**config.mk**
```make
export PLATFORM = asap7
export DESIGN_NAME = decode_dispatch_queue
export DESIGN_NICKNAME = d
export VERILOG_FILES = /design/src/rtl/decode_dispatch_queue_pkg.sv /design/src/rtl/decode_dispatch_queue_uop_fifo.sv /design/src/rtl/decode_dispatch_queue.sv
export SDC_FILE = /design/constraint.sdc
export NUM_CORES = 1
export LEC_CHECK = 0
export ABC_AREA = 1
export BUFFER_PORTS_ARGS = -buffer_cell BUFx3_ASAP7_75t_R
export CORE_ASPECT_RATIO = 1.25
export CORE_MARGIN = 2
export CORE_UTILIZATION = 50
export CORNER = WC
export CTS_BUF_LIST = BUFx4_ASAP7_75t_R
export DETAILED_ROUTE_END_ITERATION = 8
export GPL_TIMING_DRIVEN = 0
export PLACE_DENSITY = 0.76
export SLEW_MARGIN = 20
export SYNTH_ARGS = -nofsm -noshare
export SYNTH_HDL_FRONTEND = slang
export SYNTH_HIERARCHICAL = 1
export SYNTH_MINIMUM_KEEP_SIZE = 0
export SYNTH_SLANG_ARGS = --single-unit
export TNS_END_PERCENT = 50
```
**constraint.sdc**
```tcl
# times in ps, capacitances in fF
create_clock -name clock_i -period 615 [get_ports clock_i]
set_input_delay 123 -clock clock_i [delete_from_list [all_inputs] [get_ports clock_i]]
set_output_delay 123 -clock clock_i [all_outputs]
set_load 0.5 [all_outputs]
```
**src/rtl/decode_dispatch_queue_pkg.sv**
```systemverilog
// dispatch_pkg: functional-unit codes and the micro-op record shared by decoders and the dispatch queue
package dispatch_pkg;
  localparam logic [2:0] FX     = 3'd0;
  localparam logic [2:0] FP     = 3'd1;
  localparam logic [2:0] LDST   = 3'd2;
  localparam logic [2:0] BRANCH = 3'd3;
  localparam logic [2:0] TRAP   = 3'd4;
  localparam int NUM_FU = 5;
  localparam int REG_W  = 5;
  localparam int IMM_W  = 16;
  typedef struct packed {
    logic [REG_W-1:0] reg1;
    logic [REG_W-1:0] reg2;
    logic             reg2_zero;
    logic [IMM_W-1:0] imm;
    logic [2:0]       fu_code;
  } uop_t;
endpackage

```
**src/rtl/decode_dispatch_queue_uop_fifo.sv**
```systemverilog
// uop_fifo: in-order circular buffer of micro-ops with occupancy, full and empty
module uop_fifo
  import dispatch_pkg::*;
#(
  parameter int DEPTH = 4
) (
  input  logic                   clk,
  input  logic                   rst,
  input  logic                   push,
  input  logic                   pop,
  input  uop_t                   din,
  output uop_t                   dout,
  output logic [$clog2(DEPTH):0] count,
  output logic                   full,
  output logic                   empty
);
  localparam int AW = $clog2(DEPTH);
  localparam int CW = AW + 1;
  uop_t r_mem [DEPTH];
  logic [AW-1:0] r_wr;
  logic [AW-1:0] r_rd;
  logic [CW-1:0] r_count;
  // storage is not reset; only pointers and occupancy decide what is valid
  always_ff @(posedge clk)
    if (push) r_mem[r_wr] <= din;
  // pointers wrap naturally because DEPTH is a power of two
  always_ff @(posedge clk) begin
    if (rst) begin
      r_wr <= '0;
      r_rd <= '0;
      r_count <= '0;
    end else begin
      if (push) r_wr <= r_wr + AW'(1);
      if (pop) r_rd <= r_rd + AW'(1);
      r_count <= r_count + CW'(push) - CW'(pop);
    end
  end
  assign dout  = r_mem[r_rd];
  assign count = r_count;
  assign full  = r_count == CW'(DEPTH);
  assign empty = r_count == '0;
endmodule

```
**src/rtl/decode_dispatch_queue.sv**
```systemverilog
// decode_dispatch_queue: picks one decoded uop per cycle, queues it in order and issues the head to its ready unit
module decode_dispatch_queue
  import dispatch_pkg::*;
#(
  parameter int NUM_DEC  = 4,
  parameter int DEPTH    = 4,
  parameter int regWidth = REG_W,
  parameter int immWidth = IMM_W,
  parameter int NUM_FU   = dispatch_pkg::NUM_FU
) (
  input  logic                          clock_i,
  input  logic                          reset_i,
  input  logic [0:NUM_DEC-1]            decEnable_i,
  input  logic [0:NUM_DEC*regWidth-1]   decReg1_i,
  input  logic [0:NUM_DEC*regWidth-1]   decReg2_i,
  input  logic [0:NUM_DEC-1]            decReg2ValOrZero_i,
  input  logic [0:NUM_DEC*immWidth-1]   decImm_i,
  input  logic [0:NUM_DEC*3-1]          decFuCode_i,
  input  logic [0:NUM_FU-1]             unitReady_i,
  output logic                          stall_o,
  output logic                          issueValid_o,
  output logic [regWidth-1:0]           issueReg1_o,
  output logic [regWidth-1:0]           issueReg2_o,
  output logic                          issueReg2ValOrZero_o,
  output logic [immWidth-1:0]           issueImm_o,
  output logic [2:0]                    issueFuCode_o,
  output logic                          multiHit_o,
  output logic                          overflow_o,
  output logic                          badUnit_o,
  output logic [$clog2(DEPTH):0]        count_o
);
  localparam int CW = $clog2(DEPTH) + 1;
  localparam int NW = $clog2(NUM_DEC + 1);
  uop_t w_cand;
  uop_t w_head;
  logic w_any;
  logic w_rdy;
  logic w_bad;
  logic w_issue;
  logic w_push;
  logic w_pop;
  logic w_full;
  logic w_empty;
  logic [NW-1:0] w_nen;
  logic [CW-1:0] w_count;
  logic [CW-1:0] w_next;
  logic r_stall;
  logic r_valid;
  logic r_multi;
  logic r_overflow;
  logic r_bad;
  uop_t r_issue;
  // lowest-index enabled decoder wins; scanning downward lets it overwrite the others
  always_comb begin
    w_cand = '0;
    w_any = 1'b0;
    w_nen = '0;
    for (int k = NUM_DEC - 1; k >= 0; k--) begin
      w_nen = w_nen + NW'(decEnable_i[k]);
      if (decEnable_i[k]) begin
        w_any = 1'b1;
        w_cand = '{reg1: decReg1_i[k*regWidth +: regWidth], reg2: decReg2_i[k*regWidth +: regWidth],
                   reg2_zero: decReg2ValOrZero_i[k], imm: decImm_i[k*immWidth +: immWidth],
                   fu_code: decFuCode_i[k*3 +: 3]};
      end
    end
  end
  // ready of the unit named by the head; codes outside the unit range never match
  always_comb begin
    w_rdy = 1'b0;
    for (int f = 0; f < NUM_FU; f++)
      if (w_head.fu_code == 3'(f)) w_rdy = unitReady_i[f];
  end
  assign w_bad   = !w_empty && 32'(w_head.fu_code) >= NUM_FU;
  assign w_issue = !w_empty && !w_bad && w_rdy;
  assign w_pop   = w_issue || w_bad;
  assign w_push  = w_any && (!w_full || w_pop);
  assign w_next  = w_count + CW'(w_push) - CW'(w_pop);
  uop_fifo #(.DEPTH(DEPTH)) u_fifo (
    .clk(clock_i), .rst(reset_i), .push(w_push), .pop(w_pop), .din(w_cand),
    .dout(w_head), .count(w_count), .full(w_full), .empty(w_empty)
  );
  // registered issue port and one-cycle status pulses; stall keeps a slot free for the decoder's in-flight op
  always_ff @(posedge clock_i) begin
    if (reset_i) begin
      r_stall <= 1'b0;
      r_valid <= 1'b0;
      r_multi <= 1'b0;
      r_overflow <= 1'b0;
      r_bad <= 1'b0;
      r_issue <= '0;
    end else begin
      r_stall <= w_next >= CW'(DEPTH - 1);
      r_valid <= w_issue;
      r_multi <= w_nen > NW'(1);
      r_overflow <= w_any && !w_push;
      r_bad <= w_bad;
      if (w_issue) r_issue <= w_head;
    end
  end
  assign stall_o              = r_stall;
  assign issueValid_o         = r_valid;
  assign issueReg1_o          = r_issue.reg1;
  assign issueReg2_o          = r_issue.reg2;
  assign issueReg2ValOrZero_o = r_issue.reg2_zero;
  assign issueImm_o           = r_issue.imm;
  assign issueFuCode_o        = r_issue.fu_code;
  assign multiHit_o           = r_multi;
  assign overflow_o           = r_overflow;
  assign badUnit_o            = r_bad;
  assign count_o              = w_count;
endmodule

```
After elaboration in Yosys (flattened, before gate mapping)
Memory sizes are Yosys's and may differ from the RTL's. A register that Yosys moved wholly into a read port is not among the register bits.
Index checks and enable logic that the tools add are counted.
- register bits after elaboration: 42
- memory bits (writable): 120
- memories kept: 1
- input port bits: 131
- memories (memory ; depth ; width ; rd ports ; clocked after Yosys merged registers in ; write ports ; RTL line ; RTL):
    u_fifo.r_mem ; 4 ; 30 ; 1 ; 1 ; 1 ; decode_dispatch_queue_uop_fifo.sv:19 ; uop_t r_mem [DEPTH];
- order comparisons: 3
- reductions and logical operators: 13
- multiplexer cells: 17
- equal/unequal tests: 5
- $add $sub $neg: 7
- operators with widths (cell ; number):
    two-way mux 30 bit ; 4
    two-way mux 1 bit ; 11
    adder 3 x 1 -> 3 bit ; 2
    == test 3 x 2 -> 1 bit (second input constant) ; 2
    == test 3 bit (second input constant) ; 2
    logical NOT 3 bit ; 2
    logical AND 1 bit ; 5
    adder 2 x 1 -> 2 bit (second input constant) ; 2
    logical NOT 1 bit ; 4
    two-way mux 2 bit ; 2
    adder 2 x 1 -> 3 bit ; 1
    == test 3 x 1 -> 1 bit (second input constant) ; 1
    >= comparator 3 x 2 -> 1 bit (second input constant) ; 1
    >= comparator 3 bit (second input constant) ; 1
    greater-than comparator 3 x 1 -> 1 bit (second input constant) ; 1
    subtractor 3 x 1 -> 3 bit ; 1
    adder 1 x 1 -> 2 bit ; 1
    logical OR 1 bit ; 2

Logic depth before layout (Yosys ltp)
Gate-level depths: netlist (run 1).
- depth in word-level cells: 13
- gate-level depth with buffers: 17
- gate-level depth less buffers: 16

Hierarchy
The synthesis (run 1) kept the hierarchy.
- modules (own cells, without submodules) (module ; sequential area each (um^2) ; cells an instance ; area each (um^2) ; instances):
    uop_fifo ; 37.616 ; 772 ; 96.665 ; 1
    decode_dispatch_queue ; 10.206 ; 332 ; 38.520 ; 1

Worst setup path after synthesis (run 1)
No wires, ideal clock.
- path kind: reg-to-reg
- start point: register with a tool-made name
- end point: register u_fifo.r_count[1], in the netlist u_fifo/count[1]
- arrival: 676.5 ps
- slack: -91.5 ps
- library setup time: 30.0 ps
- cell stages (with the launch flop): 16
- required time: 585.0 ps
- cell sequence: DFFHQNx1 -> BUFx2 -> BUFx2 -> OA21x2 -> AOI22x1 -> INVx4 -> NAND2x2 -> NAND2x2 -> NAND2x2 -> OAI21x1 -> OAI21x1 -> INVx1 -> INVx2 -> NOR2x1 -> FAx1 -> NOR2x1
- RTL lines (item ; RTL line ; RTL):
    to (signal assigned) ; decode_dispatch_queue_uop_fifo.sv:35 ; r_count <= r_count + CW'(push) - CW'(pop);
    to (decl) ; decode_dispatch_queue_uop_fifo.sv:22 ; logic [CW-1:0] r_count;

==> reports/metrics.csv, run 1 <==
stage,metric,value,unit
cells_and_area,multi_input_area,68.9,um^2
clock_network,cts_hold_buf,0,
clock_network,clock_latency,112,ps
die,initial_utilization,51.1,%
sta,worst_slew_pin_slew,112,ps
grt,grt_pass1_wl,5050,um
route,drt-wirelength-per-cell,2.29,um
die,die_y,22.4,um
grt,grt_pass1_vias,9419,
grt,grt_max_degree,17,
yosys,synth.avg_cell_area,0.122,um^2
power,finalPower,1600,uW
die,pin_count,169,
cells_and_area,n_fill_cell,1470,
yosys,yosysWarningCount,33,
die,placementRows,67,
clock_network,cts.sinks,164,
route,drcViolationCount,0,
job,max-cap-violations,0,
worst_setup_path,cp-start-kind,flop,
cells_and_area,final_core_util,60.5,%
yosys,synth-seq-area-share,35.4,%
run_status,status,"finished, violations left",
worst_setup_path,cp-end-kind,flop,
clock_network,max-clock-path-buffers,2,
sta,rsz0062_at_grt,true,
clock_network,cts_buffers,17,
place,gp_congestion,0.578,
yosys,syn-num-nets,1236,
cells_and_area,syn_to_final_growth,18.5,%
sta,slew_violations,0,
sta,finClkSkew,7.64,ps
sta,setup_viol,122,
yosys,synth_area,135,um^2
route,ant_nets,0,
sta,relSlewSlack,65.0,%
place,placed_cells,1406,
power,vdd_drop_max,4.17,mV
yosys,synth_cell_types,28,
yosys,ys_ff_latch,164,
route,viasPerCell,6.93,
sta,fin_tns_setup,-3827,ps
run_status,violations,negative setup slack,
grt,grt_usage,9.52,%
worst_setup_path,path_class,reg -> reg,
yosys,syn-instance-count,1104,
sta,final_hold_viol_count,0,
place,io_buffers,168,
die,die_area,419,um^2
clock_network,cts_tree,built,
worst_setup_path,worstPathArrival,745,ps
cells_and_area,fin_cells,1454,
hold_path,min_path_type,in -> reg,
die,core,265,um^2
sta,timing.fmax,1.52,GHz
cells_and_area,drive_gt1_share,36.5,%
cells_and_area,nets,1444,
worst_setup_path,required,703,ps
die,fp.dieW,18.7,um
clock_network,ctsHtreeMaxLevel,4,
grt,overflow,0,
worst_setup_path,path_max_fanout,10,
power,p_per_area,9980,nW/um^2
clock_network,cts-root-buf,BUFx4,
route,vias,10072,
sta,fin_ws,-41.2,ps
place,place_hpwl,2530,um
sta,post-route-period-util,107,%
power,p_leak,1.91,uW
route,dr.pass1.iters,4,
route,routed_wl,3330,um
sta,period_needed,656,ps
clock_network,clkSlewWorstSetupHoldPaths,38,ps
cells_and_area,seq_area,47.8,um^2
cells_and_area,num_antenna_cells,0,
route,drt_iter0_drc,149,
[timing repair]
action	4_1_cts	5_1_grt
endpoints found under the hold margin	0	0
cloned	4	2
setup buffers	13	3
endpoints found under the setup margin	127	133
pin swaps	9	5
resized for setup	39	10
[sequential cells by signal, indices dropped and copies added (netlist names), named ones only]
signal                flops
u_fifo/r_mem            120
issueImm_o               16
issueReg1_o               5
issueReg2_o               5
issueFuCode_o             3
u_fifo/count              3
u_fifo/r_rd               2
u_fifo/r_wr               2
badUnit_o                 1
issueReg2ValOrZero_o      1
issueValid_o              1
multiHit_o                1
overflow_o                1
stall_o                   1
[area by class of cell]
| type | instances | area share, % |
|---|---|---|
| well taps | 134 | 2.44 |
| plain buffers | 115 | 6.74 |
| multi-input cells | 611 | 43.0 |
| flip-flops and latches | 164 | 29.8 |
| clock buffers | 19 | 1.21 |
| repair buffers | 189 | 10.5 |
| clock inverters | 8 | 0.328 |
| inverters | 214 | 5.99 |
[cells in the mapped netlist]
library cell  count  share of area [%]
AND2x2            5               0.32
AO221x1          30                3.2
NAND2x2           4               0.43
INVx3             2               0.11
AND3x1            6               0.39
INVx2             4               0.17
BUFx4f            6               0.52
AO21x1            1              0.065
BUFx6f            3               0.32
NOR2x2            2               0.22
OR3x1            31                2.0
OA21x2           91                6.9
XOR2x2            2               0.24
BUFx2            76                4.1
OAI21x1         249                 21
INVx4             1              0.065
DFFHQNx1        164                 35
NAND2x1          71                4.6
AO22x1           29                2.8
NOR2x1           16                1.0
BUFx3            31                2.0
AOI21x1           8               0.69
AND4x1            1              0.075
INVx1           207                6.7
AOI22x1          30                3.2
OA211x2          30                2.6
FAx1              1               0.15
OR2x2             3               0.19
[layout by cell type (no fill, tap or decap), types with 5 or more instances in the layout]
cell type    n
OA211x2     30
AND2x2       5
BUFx6f      21
NOR2x1      14
AOI21x1      8
AO22x1      29
INVx1      205
OAI21x1    249
OR3x1       30
NAND2x1     70
BUFx2       69
DFFHQNx1   164
OA21x2      91
AOI22x1     30
BUFx3      208
INVx2        7
AND3x1       6
BUFx4       19
AO221x1     30
INVx3        9
NAND2x2      6
[critical path, stage by stage, from the launching register on]
cell,delay [ps]
DFFHQNx1,105
BUFx6f,44
BUFx12f,27
OA21x2,37
AOI22x1,46
INVx4,25
NAND2x2,28
NAND2x2,21
OR2x2,42
OAI21x1,18
OAI21x1,28
INVx3,32
BUFx6f,32
NAND2x2,23
OR2x6,59
BUFx12f,35
OAI21x1,19
[logic make-up after synthesis]
kind of cell,share of synthesized area (%)
compound gates,41.0
simple gates,9.26
buf+inv,14.0
fa+ha+maj,0.151
flops,35.4
xor+xnor,0.237
[layer usage]
layer  wire length (um)  global-route usage [%]  vias to the layer above
M4                  422                    4.26                       62
M7                    0                       0                        -
M1                    -                       -                     4059
M6                    0                       0                        0
M3                 1640                    19.9                      588
M2                 1200                    20.0                     5363
M5                   64                    1.99                        0
[path summary, 6_finish.rpt]
check,startpoint,to,slack [ps],cells past startpoint
setup / recovery,flop,u_fifo/r_mem[0][26],-41,16
hold / removal,reset_i,u_fifo/count[2],31,2
setup reg to reg,flop,u_fifo/r_mem[0][26],-41,16
hold reg to reg,u_fifo/r_mem[0][3],u_fifo/r_mem[0][3],91,3
[where the power goes]
part	total (uW)	internal (uW)	switching, uW	leakage [uW]
logic	965	428	536	1.39
clock network	127	46.6	80.4	0.0384
registers	507	462	44.8	0.478
total	1600	936	661	1.91
[metrics by stage]
step / instance area [um^2] / hold slack (ps) / worst slack, ps
final: 160 / 31.5 / -41.2
after global routing: 160 / 21.4 / -60.5
after CTS: 159 / 26.6 / -37.1
after detailed placement: 154 / 91.2 / -135
after global placement: 154 / 90.3 / -128
after floorplan: 136 / 89.1 / -42.6
(Power assumes the default switching activity.)
==> run 2: changes to the inputs <==
CORE_MARGIN = 3   (was 2)
==> run 2 against run 1 <==
  * The run still ends with negative setup slack unresolved
  * Total power rose by 4.5%
  * Wire length increased by 6.8%
  * Maximum frequency increased by 0.14%
  * Via count rose by 1.9%
  * Sequential share of layout area fell by 0.71 points
  * Design area up 2.4%
  * Global-route usage is 1.2 points lower
  * Clock skew is 0.95 ps higher
  * First-iteration DRC count increased by 5.4%
==> reports/metrics.csv, run 2 (synthesis results as in run 1) <==
stage,metric,value,unit,change
run_status,status,"finished, violations left",,
run_status,violations,negative setup slack,,
route,drt-wirelength-per-cell,2.40,um,+4.8%
sta,final_hold_viol_count,0,,unchanged
clock_network,cts-root-buf,BUFx4,,
worst_setup_path,path_cells,BUFx6f -> BUFx12f -> OA21x2 -> AOI22x1 -> INVx4 -> NAND2x2 -> NAND2x2 -> OR2x2 -> OAI21x1 -> OAI21x1 -> INVx3 -> INVx4 -> OR3x2 -> BUFx6f -> OAI21x1,,
worst_setup_path,cp_slowest_cell,DFFHQNx1,,
sta,rsz0062_at_grt,true,,
clock_network,clock_latency,113,ps,about the same
clock_network,clkSlewWorstSetupHoldPaths,39,ps,+2 ps
sta,slew_violations,0,,unchanged
cells_and_area,largest_reg_flops,120,,unchanged
power,power.internal,986,uW,+5.3%
sta,relSlewSlack,65.0,%,about the same
sta,period_needed,655,ps,-0.931 ps
job,max-cap-violations,0,,unchanged
grt,grt_max_degree,17,,unchanged
sta,finClkSkew,8.59,ps,+0.954 ps
die,die_y,24.4,um,+8.9%
clock_network,cts_hold_buf,0,,unchanged
hold_path,min_to,u_fifo/count[2],,
route,drcViolationCount,0,,unchanged
worst_setup_path,reg2reg_depth,15,,-1
place,placed_cells,1406,,unchanged
place,place_hpwl,2700,um,+6.8%
die,core,265,um^2,unchanged
power,p_leak,2.00,uW,+4.5%
cells_and_area,nets,1467,,+1.6%
worst_setup_path,rrSetupSlack,-40,ps,about the same
grt,overflow,0,,unchanged
worst_setup_path,regToRegEndpoint,u_fifo/r_mem[2][20],,
clock_network,cts_tree,built,,
hold_path,min-delay-start,reset_i,,
clock_network,ctsHtreeMaxLevel,4,,unchanged
cells_and_area,largest_register,u_fifo/r_mem,,
power,clkPwrFrac,8.1,%,+0.2 points
route,viasPerCell,6.93,,about the same
worst_setup_path,slowest_delay,104,ps,about the same
route,ant_nets,0,,unchanged
die,fp.dieW,20.7,um,+11%
power,finalPower,1670,uW,+4.5%
grt,grt_pass1_vias,9569,,+1.6%
cells_and_area,final_common_cell,OAI21x1,,
worst_setup_path,path_class,reg -> reg,,
worst_setup_path,cp_top_family,buffers and inverters,,
sta,fin_hold_ws,30.1,ps,-1.40 ps
hold_path,hold_depth,2,,unchanged
power,p_comb_share,61.6,%,+1.3 points
place,io_buffers,168,,unchanged
worst_setup_path,cp-end-kind,flop,,
worst_setup_path,path_max_fanout,6,,-4
cells_and_area,drive_gt1_share,38.1,%,+1.6 points
cells_and_area,final_core_util,62.0,%,+1.5 points
sta,fin_ws,-40.3,ps,+0.931 ps
sta,post-route-period-util,107,%,-0.15 points
route,vias,10267,,+1.9%
power,vdd_drop_max,3.46,mV,-17%
route,drt_iter0_drc,157,,+5.4%
cells_and_area,fin_cells,1482,,+1.9%
die,die_area,505,um^2,+21%
cells_and_area,num_antenna_cells,0,,unchanged
power,sw_frac_of_total,40.9,%,-0.46 points
worst_setup_path,cp-start-kind,flop,,
cells_and_area,multi_input_area,69.1,um^2,+0.25%
worst_setup_path,cpMostUsedCell,OAI21x1,,
clock_network,cts.sinks,164,,unchanged
worst_setup_path,crit_buf_inv,6,,unchanged
clock_network,cts_buffers,17,,unchanged
sta,worst_slew_pin_slew,112,ps,-0.0725 ps
cells_and_area,seq_area,47.8,um^2,unchanged
power,p_per_area,10200,nW/um^2,+2.0%
place,gp_congestion,0.568,,-1.8%
route,dr.pass1.iters,4,,unchanged
worst_setup_path,required,702,ps,about the same
die,pin_count,169,,unchanged
worst_setup_path,worstPathArrival,743,ps,-2 ps
place,dp_slack,-135,ps,+0.393 ps
route,routed_wl,3560,um,+6.8%
sta,timing.fmax,1.53,GHz,+0.14%
grt,grt_pass1_wl,5290,um,+4.7%
sta,setup_viol,151,,+24%
die,placementRows,67,,unchanged
power,switchingPower,683,uW,+3.3%
cells_and_area,syn_to_final_growth,21.4,%,
die,initial_utilization,51.1,%,unchanged
cells_and_area,n_fill_cell,1447,,-1.6%
clock_network,max-clock-path-buffers,2,,unchanged
grt,grt_usage,8.35,%,-1.2 points
hold_path,min_path_type,in -> reg,,
power,power_frac_seq,30.3,%,-1.4 points
cells_and_area,final_cell_mix,"OAI21x1 (249), BUFx3 (207), INVx1 (204)",,
-- run 2: cell types whose count changed in the layout (fill, tap and decap cells not counted), sizes merged --
cell  change
BUF      +24
INV       +4
-- run 2: power by group through the flow --
stage / Sequential, uW / Clock, uW / Combinational (uW)
floorplan: 513 / 0 / 781
global placement: 518 / 0 / 911
detailed placement: 518 / 0 / 919
CTS: 506 / 137 / 989
global route: 512 / 145 / 1080
finish: 506 / 136 / 1030
-- run 2: how the worst max path moves through the flow --
stage	startpoint	to	slack (ps)	cells after the start
finish	flop	u_fifo/r_mem[2][20]	-40	15
global route	flop	u_fifo/r_mem[2][19]	-54	15
CTS	flop	u_fifo/r_mem[2][25]	-30	15
detailed placement	flop	u_fifo/r_mem[1][5]	-135	15
global placement	flop	u_fifo/r_mem[1][7]	-131	15
floorplan	flop	u_fifo/count[1]	-43	15
-- run 2: timing repair --
action                                  in CTS  in global routing
setup buffers                               24                  7
endpoints found under the setup margin     133                154
resized for setup                           79                 32
pin swaps                                   11                 13
hold endpoints to repair                     0                  0
cloned                                      13                  1
-- run 2: worst reg2reg max path: cells and delay by family (launching register included) --
kind / cells / stage delay, ps
flip-flops: 1 / 104
AND/OR/NAND/NOR: 4 / 171
AO/OA/AOI/OAI: 5 / 150
buffers and inverters: 6 / 204
-- run 2: layout make-up --
class                           count  share of cell area [%]
Multi-Input combinational cell    611                    42.1
Clock buffer                       20                    1.24
Buffer                            115                    6.97
Timing Repair Buffer              212                    11.8
Inverter                          214                    5.87
Clock inverter                     12                   0.497
Sequential cell                   164                    29.1
Tap cell                          134                    2.38
-- run 2: per-layer routing --
layer / track usage, % / vias up / share of wire, % / wire (um)
M1: - / 4110 / - / -
M2: 16.4 / 5542 / 35 / 1260
M3: 17.1 / 563 / 48 / 1690
M4: 5.36 / 52 / 15 / 525
M5: 1.67 / 0 / 2.3 / 81
M6: 0 / 0 / 0 / 0
M7: 0 / - / 0 / 0
-- run 2: stage by stage --
stage | setup TNS (ps) | cell area [um^2]
after floorplan | -4693 | 136
after global placement | -15660 | 154
final | -3400 | 164
after detailed placement | -16078 | 154
after global routing | -5406 | 164
after CTS | -1862 | 162
==> run 3: changes to the inputs <==
CORE_UTILIZATION = 40   (was 50)
PLACE_DENSITY = unset   (was 0.76)
==> run 3 against run 2 <==
  * The flow still finishes with violations (negative setup slack)
  * Non-clock buffer count down 3
  * Cell count up 0.81%
  * Worst setup slack improved by 0.75 ps
  * Global-route usage down 0.90 points
  * Combinational power barely moved
  * Via count is essentially flat
  * Count of clock-buffer cells in the layout decreased by 1
  * Clock skew grew 0.93 ps
  * Sequential power about the same
  * Critical path type unchanged
  * Largest cell class unchanged
==> reports/metrics.csv, run 3 (synthesis results as in run 1) <==
stage,metric,value,unit,change
run_status,status,"finished, violations left",,
run_status,violations,negative setup slack,,
sta,worst_slew_pin_slew,114,ps,+1.66 ps
clock_network,max-clock-path-buffers,2,,unchanged
sta,fin_ws,-39.5,ps,+0.745 ps
clock_network,ctsHtreeMaxLevel,4,,unchanged
die,placementRows,75,,+12%
route,routed_wl,3780,um,+6.2%
clock_network,clock_latency,118,ps,+4 ps
power,p_leak,2.00,uW,+0.25%
cells_and_area,final_core_util,49.6,%,-12 points
cells_and_area,num_antenna_cells,0,,unchanged
worst_setup_path,cp-end-kind,flop,,
cells_and_area,n_fill_cell,1867,,+29%
worst_setup_path,path_cells,BUFx6f -> BUFx12f -> OA21x2 -> AOI22x1 -> INVx4 -> NAND2x2 -> NAND2x2 -> OR2x2 -> OAI21x1 -> OAI21x1 -> INVx3 -> INVx4 -> OR3x2 -> BUFx6f -> OAI21x1,,
route,vias,10270,,+0.029%
die,die_area,596,um^2,+18%
die,initial_utilization,40.7,%,-10 points
place,io_buffers,168,,unchanged
sta,timing.fmax,1.53,GHz,+0.11%
place,gp_congestion,0.550,,-3.1%
sta,period_needed,655,ps,-0.745 ps
worst_setup_path,cp_top_family,buffers and inverters,,
sta,fin_tns_setup,-2820,ps,+581 ps
worst_setup_path,worstPathArrival,746,ps,+3 ps
cells_and_area,final_common_cell,OAI21x1,,
sta,setup_viol,122,,-19%
place,place_hpwl,2860,um,+5.8%
hold_path,min-delay-start,reset_i,,
worst_setup_path,cp_slowest_cell,DFFHQNx1,,
sta,final_hold_viol_count,0,,unchanged
cells_and_area,drive_gt1_share,37.9,%,-0.26 points
route,dr.pass1.iters,4,,unchanged
sta,post-route-period-util,106,%,-0.12 points
cells_and_area,syn_to_final_growth,21.9,%,
die,core,332,um^2,+26%
route,ant_nets,0,,unchanged
worst_setup_path,required,706,ps,+4 ps
grt,overflow,0,,unchanged
grt,grt_pass1_vias,9302,,-2.8%
worst_setup_path,path_max_fanout,6,,unchanged
sta,rsz0062_at_grt,true,,
cells_and_area,final_cell_mix,"OAI21x1 (249), INVx1 (205), BUFx3 (204)",,
route,viasPerCell,6.87,,-0.77%
route,drt-wirelength-per-cell,2.53,um,+5.4%
grt,grt_pass1_wl,5470,um,+3.4%
power,vdd_drop_max,3.64,mV,+5.2%
worst_setup_path,cp-start-kind,flop,,
clock_network,cts.sinks,164,,unchanged
grt,grt_max_degree,17,,unchanged
sta,slew_violations,0,,unchanged
cells_and_area,largest_reg_flops,120,,unchanged
route,drcViolationCount,0,,unchanged
sta,relSlewSlack,64.5,%,-0.52 points
worst_setup_path,crit_buf_inv,6,,unchanged
clock_network,clkSlewWorstSetupHoldPaths,38,ps,-2 ps
cells_and_area,nets,1464,,-0.20%
hold_path,min_path_type,in -> reg,,
job,max-cap-violations,0,,unchanged
grt,grt_usage,7.45,%,-0.90 points
sta,finClkSkew,9.52,ps,+0.928 ps
cells_and_area,largest_register,u_fifo/r_mem,,
clock_network,cts_buffers,17,,unchanged
clock_network,cts_tree,built,,
die,fp.dieW,22.4,um,+8.4%
worst_setup_path,path_class,reg -> reg,,
power,p_per_area,10100,nW/um^2,-0.60%
clock_network,cts-root-buf,BUFx4,,
route,drt_iter0_drc,108,,-31%
worst_setup_path,cpMostUsedCell,OAI21x1,,
place,dp_slack,-138,ps,-2.96 ps
die,pin_count,169,,unchanged
worst_setup_path,slowest_delay,104,ps,about the same
die,die_y,26.6,um,+8.9%
-- run 3: changes by cell type in the layout (fill, tap and decap cells not counted), sizes merged --
cell | before | now
BUF | 347 | 343
-- run 3: area by class of cell --
cell class / instances / area, um^2 / share of cell area, %
plain buffers: 114 / 11.8 / 7.18
clock buffers: 19 / 1.94 / 1.18
clock inverters: 12 / 0.802 / 0.487
inverters: 214 / 9.62 / 5.84
multi-input cells: 611 / 69.1 / 41.9
flip-flops and latches: 164 / 47.8 / 29.0
well taps: 150 / 4.37 / 2.65
repair buffers: 210 / 19.3 / 11.7
-- run 3: worst paths after layout --
check                              to  slack, ps  depth (start not counted)
setup / recovery  u_fifo/r_mem[2][14]        -40                         15
hold / removal        u_fifo/count[2]         27                          2
setup reg to reg  u_fifo/r_mem[2][14]        -40                         15
hold reg to reg    u_fifo/r_mem[0][6]         90                          3
-- run 3: worst register-to-register path: cells and delay by family, from the launching register on --
kind,cells,stage delay (ps)
AO/OA/AOI/OAI,5,154
flip-flops,1,104
buffers and inverters,6,200
AND/OR/NAND/NOR,4,174
-- run 3: timing repair --
action                                 4_1_cts  5_1_grt
setup buffers                               19        8
pin swaps                                   14        7
gates cloned                                11        5
gates resized for setup                     77       34
endpoints found under the hold margin        0        0
setup endpoints to repair                  135      153
hold buffers                                 0        0
-- run 3: routing by layer --
metal	GRT usage [%]	routed length [um]	vias up
M3	14.6	1770	466
M5	1.74	84	0
M1	-	-	4103
M2	15.3	1410	5643
M6	0	0	0
M7	0	0	-
M4	4.68	519	58
-- run 3: through the flow --
| stage | hold slack, ps | power, uW | area (um^2) | instances |
|---|---|---|---|---|
| floorplan | 89.1 | 1290 | 136 | 1104 |
| global placement | 90.4 | 1440 | 155 | 1422 |
| detailed placement | 91.3 | 1440 | 155 | 1422 |
| CTS | 21.8 | 1640 | 163 | 1483 |
| global route | 14.9 | 1740 | 165 | 1494 |
| finish | 26.8 | 1670 | 165 | 1494 |
-- run 3: report_power, final --
group          leakage [uW]  internal (uW)  switching (uW)
sequential            0.478            461            44.4
combinational          1.48            471             553
clock                0.0423           48.4            87.0
total                  2.00            981             684
